### src/rtl/nios2_sysid_tick_counter.sv
// Loadable down-counter with a zero flag.
//
// Ports:
//   clk_i       - clock, rising edge
//   rst_ni      - asynchronous active-low reset (count cleared)
//   load_i      - load load_val_i this edge (wins over dec_i)
//   load_val_i  - value to load
//   dec_i       - decrement this edge; holds at zero
//   zero_o      - count is zero
module nios2_sysid_tick_counter #(
  parameter int WIDTH = 8
) (
  input  logic             clk_i,
  input  logic             rst_ni,
  input  logic             load_i,
  input  logic [WIDTH-1:0] load_val_i,
  input  logic             dec_i,
  output logic             zero_o
);

  logic [WIDTH-1:0] cnt_q;
  logic [WIDTH-1:0] cnt_d;

  always_comb begin
    cnt_d = cnt_q;
    if (load_i) begin
      cnt_d = load_val_i;
    end else if (dec_i && (cnt_q != '0)) begin
      cnt_d = cnt_q - 1'b1;
    end
  end

  always_ff @(posedge clk_i or negedge rst_ni) begin
    if (!rst_ni) begin
      cnt_q <= '0;
    end else begin
      cnt_q <= cnt_d;
    end
  end

  assign zero_o = (cnt_q == '0);

endmodule

### config.mk
export PLATFORM = ihp-sg13g2
export DESIGN_NAME = nios2_sysid_tick_counter
export DESIGN_NICKNAME = d
export VERILOG_FILES = /design/src/rtl/nios2_sysid_tick_counter.sv
export SDC_FILE = /design/constraint.sdc
export NUM_CORES = 1
export LEC_CHECK = 0
export BUFFER_PORTS_ARGS = -buffer_cell sg13g2_buf_2
export CORE_AREA = 18 18 81 84
export DETAILED_ROUTE_END_ITERATION = 16
export DIE_AREA = 0 0 99 102
export PLACE_DENSITY = 0.4
export SLEW_MARGIN = 20
export SYNTH_ARGS = -nofsm -noshare
export SYNTH_HDL_FRONTEND = slang
export SYNTH_SLANG_ARGS = --single-unit
### constraint.sdc
create_clock -name clk_i -period 1.19 [get_ports clk_i]
set_input_delay 0.1785 -clock clk_i [delete_from_list [all_inputs] [get_ports clk_i]]
set_output_delay 0.1785 -clock clk_i [all_outputs]
set_load 0.005 [all_outputs]
==> results of run 1 <==
## tightest hold or removal path, cell delays in order
cell     delay [ns]
buf_2          0.06
nand2_1        0.03
o21ai_1        0.04
## power groups by stage
stage | combinational [mW] | sequential [mW] | clock, mW
after floorplan | 0.0506 | 0.407 | 0
after CTS | 0.0764 | 0.407 | 0.113
after detailed placement | 0.0753 | 0.413 | 0
after global placement | 0.0762 | 0.412 | 0
after global routing | 0.0856 | 0.410 | 0.130
final | 0.0756 | 0.407 | 0.109
## routing by layer
metal   vias up  wire length [um]  GRT usage, %
Metal1      225                 -             -
Metal2      175               908          6.35
Metal3        0               677          3.68
Metal4        0                 0             0
Metal5        -                 0             0
## cell usage in the layout, fill, tap and decap left out, types with 2 or more instances in the layout
| cell type | count |
|---|---|
| a22oi_1 | 4 |
| or2_1 | 2 |
| buf_2 | 15 |
| mux2_1 | 4 |
| nor4_1 | 2 |
| o21ai_1 | 3 |
| nand2_1 | 3 |
| nor2b_1 | 4 |
| a21oi_1 | 5 |
| dfrbpq_1 | 8 |
| inv_1 | 2 |
| nand2b_1 | 4 |
| nor3_1 | 2 |
| buf_1 | 2 |
## cell type report
cell class,instances,area (um^2)
multi-input cells,40,432
flip-flops and latches,8,392
clock buffers,3,27.2
fillers,293,3020
repair buffers,14,123
inverters,3,18.1
## final timing paths
check,end,startpoint,slack [ns]
worst max register to register,cnt_q[6]$_DFFE_PN0P_,cnt_q[3]$_DFFE_PN0P_,0.21
worst min register to register,cnt_q[7]$_DFFE_PN0P_,cnt_q[7]$_DFFE_PN0P_,0.33
min in group asynchronous,cnt_q[5]$_DFFE_PN0P_,rst_ni,0.29
max in group asynchronous,cnt_q[1]$_DFFE_PN0P_,rst_ni,0.88
worst min-delay path,cnt_q[0]$_DFFE_PN0P_,load_val_i[0],0.19
worst max-delay path,zero_o,cnt_q[0]$_DFFE_PN0P_,0.12
## cell families (layout without fill, tap and decap cells)
kind of cell,count (synthesis),after routing,share of synthesized area [%]
buffers and inverters,4,20,3.00
DFF,8,8,46.4
muxes,4,4,8.59
AOI/OAI and AO/OA,13,13,15.2
and+or+nand+nor,23,23,26.8
## stage by stage
stage	utilization, %	area, um^2
after floorplan	-	846
after global placement	24.0	962
after detailed placement	24.0	962
after CTS	24.7	989
after global routing	24.8	992
final	24.8	992
## repair_timing
item | in CTS | in global routing
gates resized for setup | 0 | 1
setup buffers | 0 | 0
endpoints found under the setup margin | 0 | 1
==> metrics.txt, run 1 <==
combinational share of power=12.8%; Syn Nets=64; Clock power frac=a little under a fifth; Worst path depth=4; crit path DAT=0.89 ns; worst min-delay path category=in2reg; Core Area=about 0.004 mm^2; Routability Congestion=0.451; hold path cells=3; initial DRC count=19; total power=0.592 mW; max incr delay on CP=0.25 ns; synth unique cells=20; worst ir drop on vdd=0.00291 V; Port Buf Inserts=12; Seq cells post-synth=8; Tcrit/Tclk final=89.9%; Sink Count=8; crit path max-delay cell type=nor4_1; DR WL/cell=about 23 um; Post-Route Setup TNS=0 ns; area grow syn2layout=17.4%; first-pass GRT wire length=2570 um; final slew viol count=0; crit-path cells=nor4_1, nand2_2, inv_2, buf_2; Net Sw Frac=18.5%; top flop regs=cnt_q x8; TritonCTS clock tree=done; post-synthesis sequential area ratio=46.4%; ANT nets after route=0; Period minus WS final=1.07 ns; Vias=400; unrepaired setup endpoints after global routing=no; fin nets=82; Reg with most FFs=cnt_q; DRC viols=0; Synth top area share=a little under half; HPWL after DPL=1290 um; worst slack, placed=0.239 ns; Fmax=935 MHz; tapcell count=0; final WL=1590 um; Critical Path RT=~1 ns; Area contributors post-synth=dfrbpq_1, mux2_1, a21oi_1; post-route setup slack=0.120 ns; # diodes=0; Inst Count DP=65; CTS root buf=buf_2; Slew @ Worst Pin=around 0.24 ns; All-Layer GR Usage=2.44%; largest net degree at the start of global routing=9; startpoint types=register; initial antenna violation count=0; crit path max fanout=5; Mapped Cells=52; WP buf/inv=2; grt ovf=0; Mapped Area=846 um^2; register share of total power=68.8%; CTS clk-pin slew, worst paths=about 0.050 ns; worst-skew pair later-pin latency=0.16 ns; Mean Syn Cell Area=16.3 um^2; first drt pass iteration count=3; num ports=13; max-fanout violation count=0; Ys Warns=1; most common cell in the netlist=dfrbpq_1; # rows=17; Die Area=0.0101 mm^2; setup violators final=0; vias in the first global route=439; max FFs per register=8; deepest clock path buffer count=2; maxcap violations=0; Die Y=102 um; final hold vios=0; initial core utilization=21.1%; Commonest cells post-synth=dfrbpq_1, a21oi_1; Synth area leader=dfrbpq_1; Internal=0.482 mW; Slew HR=90.3%; share of layout cells above drive strength 1=27.9%; Die Wd=99 um; switching power=0.110 mW; hold_buf cts=0; Post-Route Skew=around 0.0044 ns; vias per cell=5.88; LEAKAGE=189 nW; CTS buffer count=3; PD cells=597 mW/mm^2; Worst Setup Path Type=reg2out; ys flop type=dfrbpq_1; Crit path max-delay family=simple AND/OR/NAND/NOR gates; htree depth=1; status=finished, final reports clean; Min Hold Slack=0.185 ns; Reg2Reg Depth=4; Layout Cells excl Fill=68; CP endpoint kind=output pin
Note: power is estimated with default switching activity, not from simulation.
==> run 2: changes to the inputs <==
Clock period 1.19 ns to 1.2 ns, I/O delays scaled along.
==> run 2 against run 1 <==
Effect of this change: register-to-register slack about the same; critical path depth stayed put; clock power about the same; global-route usage barely moved; clock-buffer cell count unchanged; sequential share of layout area stayed put; combinational power down 0.5%; critical endpoint unchanged.
==> metrics.txt, run 2 (synthesized netlist as in run 1, its figures left out) <==
Sink Count=8 (unchanged); Fmax=920 MHz; # diodes=0 (unchanged); first-pass GRT wire length=2580 um (+0.27%); top flop regs=cnt_q x8; max FFs per register=8 (unchanged); Vias=405 (+1.3%); TritonCTS clock tree=done; ANT nets after route=0 (unchanged); worst ir drop on vdd=0.00334 V (+15%); Reg with most FFs=cnt_q; worst-skew pair later-pin latency=0.15 ns (about the same); Clock power frac=18.7% (+0.2 points); Routability Congestion=0.451 (unchanged); DRC viols=0 (unchanged); share of layout cells above drive strength 1=27.9% (unchanged); unrepaired setup endpoints after global routing=no; vias in the first global route=424 (-3.4%); Layout fillers=300 (+2.4%); final slew viol count=0 (unchanged); CTS clk-pin slew, worst paths=0.05 ns (about the same); Worst Setup SP=cnt_q[0]$_DFFE_PN0P_; largest net degree at the start of global routing=9 (unchanged); Worst Setup Path Type=reg2out; WP buf/inv=2 (unchanged); Slew @ Worst Pin=0.256 ns (+0.0137 ns); initial core utilization=21.1% (unchanged); max-fanout violation count=0 (unchanged); Core Area=0.00401 mm^2 (unchanged); HPWL after DPL=1300 um (+0.55%); Port Buf Inserts=12 (unchanged); first drt pass iteration count=3 (unchanged); Tcrit/Tclk final=90.6%; Min Hold Slack=0.185 ns (-0.000449 ns); CP endpoint kind=output pin; final hold vios=0 (unchanged); num ports=13 (unchanged); area grow syn2layout=17.4% (unchanged); initial antenna violation count=0 (unchanged); htree depth=1 (unchanged); crit-path cells=nor4_1, nand2_2, inv_2, buf_2; fin area=992 um^2 (unchanged); Slew HR=89.8% (-0.55 points); Period minus WS final=1.09 ns; vias per cell=5.96 (+1.2%); crit path DAT=0.91 ns (+0.02 ns); Die Y=102 um (unchanged); grt ovf=0 (unchanged); Inst Count DP=65 (unchanged); status=finished, final reports clean; final WL=1610 um (+1.6%); setup violators final=0 (unchanged); Die Wd=99 um (unchanged); crit path max-delay cell type=nor4_1; DR WL/cell=23.7 um (+1.6%); Crit path max-delay family=simple AND/OR/NAND/NOR gates; Die Area=0.0101 mm^2 (unchanged); Layout Cells excl Fill=68 (unchanged); CTS buffer count=3 (unchanged); crit path max fanout=5 (unchanged); fin util=24.8% (unchanged); LEAKAGE=189 nW (unchanged); CTS root buf=buf_2; tapcell count=0 (unchanged); commonest non-fill, non-tap cell in the layout=buf_2; worst min-delay path category=in2reg; total power=0.590 mW (-0.47%); fin nets=82 (unchanged); Net Sw Frac=18.9% (+0.31 points); max incr delay on CP=0.26 ns (about the same); # rows=17 (unchanged); Post-Route Setup TNS=0 ns (unchanged); combinational share of power=12.8% (about the same); Worst R2R Start=cnt_q[3]$_DFFE_PN0P_; post-route setup slack=0.113 ns (-0.00721 ns); switching power=0.111 mW (+1.2%); startpoint types=register; deepest clock path buffer count=2 (unchanged); multi-input logic area=432 um^2 (unchanged); commonest cells after routing, fill and taps aside=buf_2, dfrbpq_1, a21oi_1; All-Layer GR Usage=2.43% (-0.010 points); worst hold start=load_val_i[0]; initial DRC count=14 (-5); Internal=0.478 mW (-0.86%); Post-Route Skew=0.00218 ns (-0.00225 ns); PD cells=594 mW/mm^2 (-0.47%); register share of total power=68.6% (-0.2 points); maxcap violations=0 (unchanged); worst slack, placed=0.245 ns (+0.00565 ns); Critical Path RT=1.02 ns (about the same); register area=392 um^2 (unchanged); placed cell area=962 um^2 (unchanged)
-- run 2: cell counts in the layout (fill, tap and decap cells not counted) --
No cell type changed its count.
-- run 2: final cells by class --
cell class / instances / area share [%]
multi-input combinational: 40 / 43.5
sequential: 8 / 39.5
timing repair buffer: 14 / 12.4
clock buffer: 3 / 2.74
inverter: 3 / 1.83
-- run 2: repair_timing --
item	in CTS	in global routing
hold buffers	0	0
setup buffers	0	0
setup endpoints to repair	0	1
resized for setup	0	1
-- run 2: worst paths after layout --
| kind | end | slack [ns] | depth (start not counted) |
|---|---|---|---|
| max reg2reg | cnt_q[6]$_DFFE_PN0P_ | 0.22 | 4 |
| min in group asynchronous | cnt_q[4]$_DFFE_PN0P_ | 0.29 | 1 |
| min reg2reg | cnt_q[7]$_DFFE_PN0P_ | 0.33 | 2 |
| max | zero_o | 0.11 | 4 |
| min | cnt_q[0]$_DFFE_PN0P_ | 0.18 | 3 |
| max in group asynchronous | cnt_q[1]$_DFFE_PN0P_ | 0.89 | 1 |
-- run 2: layer usage --
metal	GRT usage, %	vias to the layer above	wire (um)
Metal4	0	0	8
Metal3	3.64	2	680
Metal5	0	-	0
Metal1	-	224	-
Metal2	6.35	179	922
-- run 2: power groups by stage --
| stage | registers (mW) | logic (mW) | clock network, mW |
|---|---|---|---|
| final | 0.404 | 0.0752 | 0.110 |
| after global routing | 0.406 | 0.0854 | 0.130 |
| after CTS | 0.404 | 0.0755 | 0.115 |
| after detailed placement | 0.409 | 0.0748 | 0 |
| after global placement | 0.409 | 0.0756 | 0 |
| after floorplan | 0.404 | 0.0501 | 0 |
-- run 2: worst min-delay path: cells and delay by family --
family | cells | cell delay, ns
compound gates | 1 | 0.04
buf+inv | 1 | 0.06
simple gates | 1 | 0.03
==> run 3: changes to the inputs <==
==> constraint.sdc (replaced) <==
create_clock -name clk_i -period 1.2 [get_ports clk_i]
set_input_delay 0.12 -clock clk_i [delete_from_list [all_inputs] [get_ports clk_i]]
set_output_delay 0.12 -clock clk_i [all_outputs]
set_load 0.005 [all_outputs]
==> run 3 against run 2 <==
Effect of this change: die area unchanged; non-clock buffer count unchanged; register-to-register slack improved by 0.02 ns; total power decreased by 1.4%; sequential cell count unchanged.
==> metrics.txt, run 3 (synthesized netlist as in run 1, its figures left out) <==
Net Sw Frac=17.6% (-1.2 points); fin nets=82 (unchanged); status=finished, final reports clean; register share of total power=69.5% (+0.9 points); Fmax=951 MHz (+3.4%); Post-Route Skew=0.00277 ns (+0.000591 ns); All-Layer GR Usage=2.46% (+0.031 points); Reg2Reg Setup Slack=0.24 ns (+0.02 ns); crit path max-delay cell type=nor4_1; Post-CTS Setup Bufs=0 (unchanged); Period minus WS final=1.05 ns (-0.0354 ns); PD cells=588 mW/mm^2 (-1.1%); top flop regs=cnt_q x8; commonest non-fill, non-tap cell in the layout=buf_2; worst-skew pair later-pin latency=0.15 ns (about the same); Tcrit/Tclk final=87.6% (-2.9 points); Worst R2R Start=cnt_q[6]$_DFFE_PN0P_; Internal=0.478 mW (about the same); switching power=0.102 mW (-7.8%); first drt pass iteration count=4 (+1); setup violators final=0 (unchanged); crit path max fanout=5 (unchanged); Vias=389 (-4.0%); vias in the first global route=405 (-4.5%); final slew viol count=0 (unchanged); worst ir drop on vdd=0.00202 V (-39%); area grow syn2layout=17.0%; Slew @ Worst Pin=0.207 ns (-0.0496 ns); ANT nets after route=0 (unchanged); max FFs per register=8 (unchanged); max-fanout violation count=0 (unchanged); num ports=13 (unchanged); crit path to=zero_o; Post-Route Setup TNS=0 ns (unchanged); Sink Count=8 (unchanged); LEAKAGE=187 nW (-0.86%); hold_buf cts=0 (unchanged); # diodes=0 (unchanged); Reg2Reg Depth=5 (+1); CTS root buf=buf_2; startpoint types=register; total power=0.581 mW (-1.4%); unrepaired setup endpoints after global routing=no; Worst Setup SP=cnt_q[6]$_DFFE_PN0P_; TritonCTS clock tree=done; HPWL after DPL=1300 um (+0.59%); Die Wd=99 um (unchanged); Reg with most FFs=cnt_q; # rows=17 (unchanged); final WL=1560 um (-3.0%); combinational share of power=12.8% (about the same); Die Y=102 um (unchanged); htree depth=1 (unchanged); Crit Reg-Reg Endpoint=cnt_q[5]$_DFFE_PN0P_; max incr delay on CP=0.22 ns (-0.04 ns); maxcap violations=0 (unchanged); Inst Count DP=65 (unchanged); Die Area=0.0101 mm^2 (unchanged); crit-path cells=nor4_1, nand2_1, inv_2, buf_2; fin util=24.7% (-0.091 points); Core Area=0.00401 mm^2 (unchanged); deepest clock path buffer count=2 (unchanged); initial DRC count=11 (-3); Critical Path RT=1.08 ns (+0.06 ns); Worst Setup Path Type=reg2out; tapcell count=0 (unchanged); CP endpoint kind=output pin; post-cts sizing count=0 (unchanged); vias per cell=5.72 (-4.0%); worst min-delay path category=in2reg; DR WL/cell=23.0 um (-3.0%); Clock power frac=17.7% (-1.0 points); first-pass GRT wire length=2590 um (+0.58%); CTS clk-pin slew, worst paths=0.05 ns (about the same); Port Buf Inserts=12 (unchanged); DRC viols=0 (unchanged); final hold vios=0 (unchanged); initial core utilization=21.1% (unchanged); initial antenna violation count=0 (unchanged); grt ovf=0 (unchanged); CTS buffer count=3 (unchanged); Slew HR=91.8% (+2.0 points); Routability Congestion=0.451 (about the same); Layout Cells excl Fill=68 (unchanged); commonest cells after routing, fill and taps aside=buf_2, dfrbpq_1, a21oi_1; share of layout cells above drive strength 1=26.5% (-1.5 points); crit path DAT=0.93 ns (+0.02 ns); largest net degree at the start of global routing=9 (unchanged)
run 3: changes by cell type in the layout (fill, tap and decap cells not counted):
cell / previous run / this run
nand2_1: 3 / 4
nand2_2: 1 / 0
run 3: cell type report:
cell class              count  area (um^2)
repair buffers             14          123
inverters                   3         18.1
fillers                   299         3020
multi-input cells          40          428
flip-flops and latches      8          392
clock buffers               3         27.2
run 3: worst min-delay path by stage:
stage,start,endpoint,slack (ns),cells past startpoint
final,load_val_i[0],cnt_q[0]$_DFFE_PN0P_,0.13,3
after global routing,load_val_i[0],cnt_q[0]$_DFFE_PN0P_,0.12,3
after CTS,load_val_i[0],cnt_q[0]$_DFFE_PN0P_,0.12,3
after detailed placement,load_val_i[0],cnt_q[0]$_DFFE_PN0P_,0.29,3
after global placement,load_val_i[0],cnt_q[0]$_DFFE_PN0P_,0.29,3
after floorplan,rst_ni,cnt_q[0]$_DFFE_PN0P_,0.22,0
run 3: through the flow:
stage	hold slack, ns	worst slack (ns)	cell area [um^2]
after floorplan	0.217	0.337	846
after global placement	0.289	0.252	962
after detailed placement	0.289	0.238	962
after CTS	0.122	0.126	989
after global routing	0.117	0.00865	989
final	0.129	0.149	989
run 3: per-layer routing:
layer | routed length, um | global-route usage, % | up-vias
Metal1 | - | - | 224
Metal2 | 883 | 5.74 | 159
Metal3 | 654 | 4.24 | 6
Metal4 | 24 | 0 | 0
Metal5 | 0 | 0 | -
run 3: worst max-delay path, delay by kind of cell (launching register included):
family                 cells  cell delay [ns]
and+or+nand+nor            2             0.43
buffers and inverters      2             0.14
DFF                        1             0.21
run 3: power groups by stage:
stage                     Sequential (mW)  Combinational, mW  Clock [mW]
after floorplan                     0.404             0.0501           0
after global placement              0.409             0.0766           0
after detailed placement            0.408             0.0759           0
after CTS                           0.404             0.0759       0.109
after global routing                0.407             0.0851       0.119
final                               0.404             0.0744       0.103
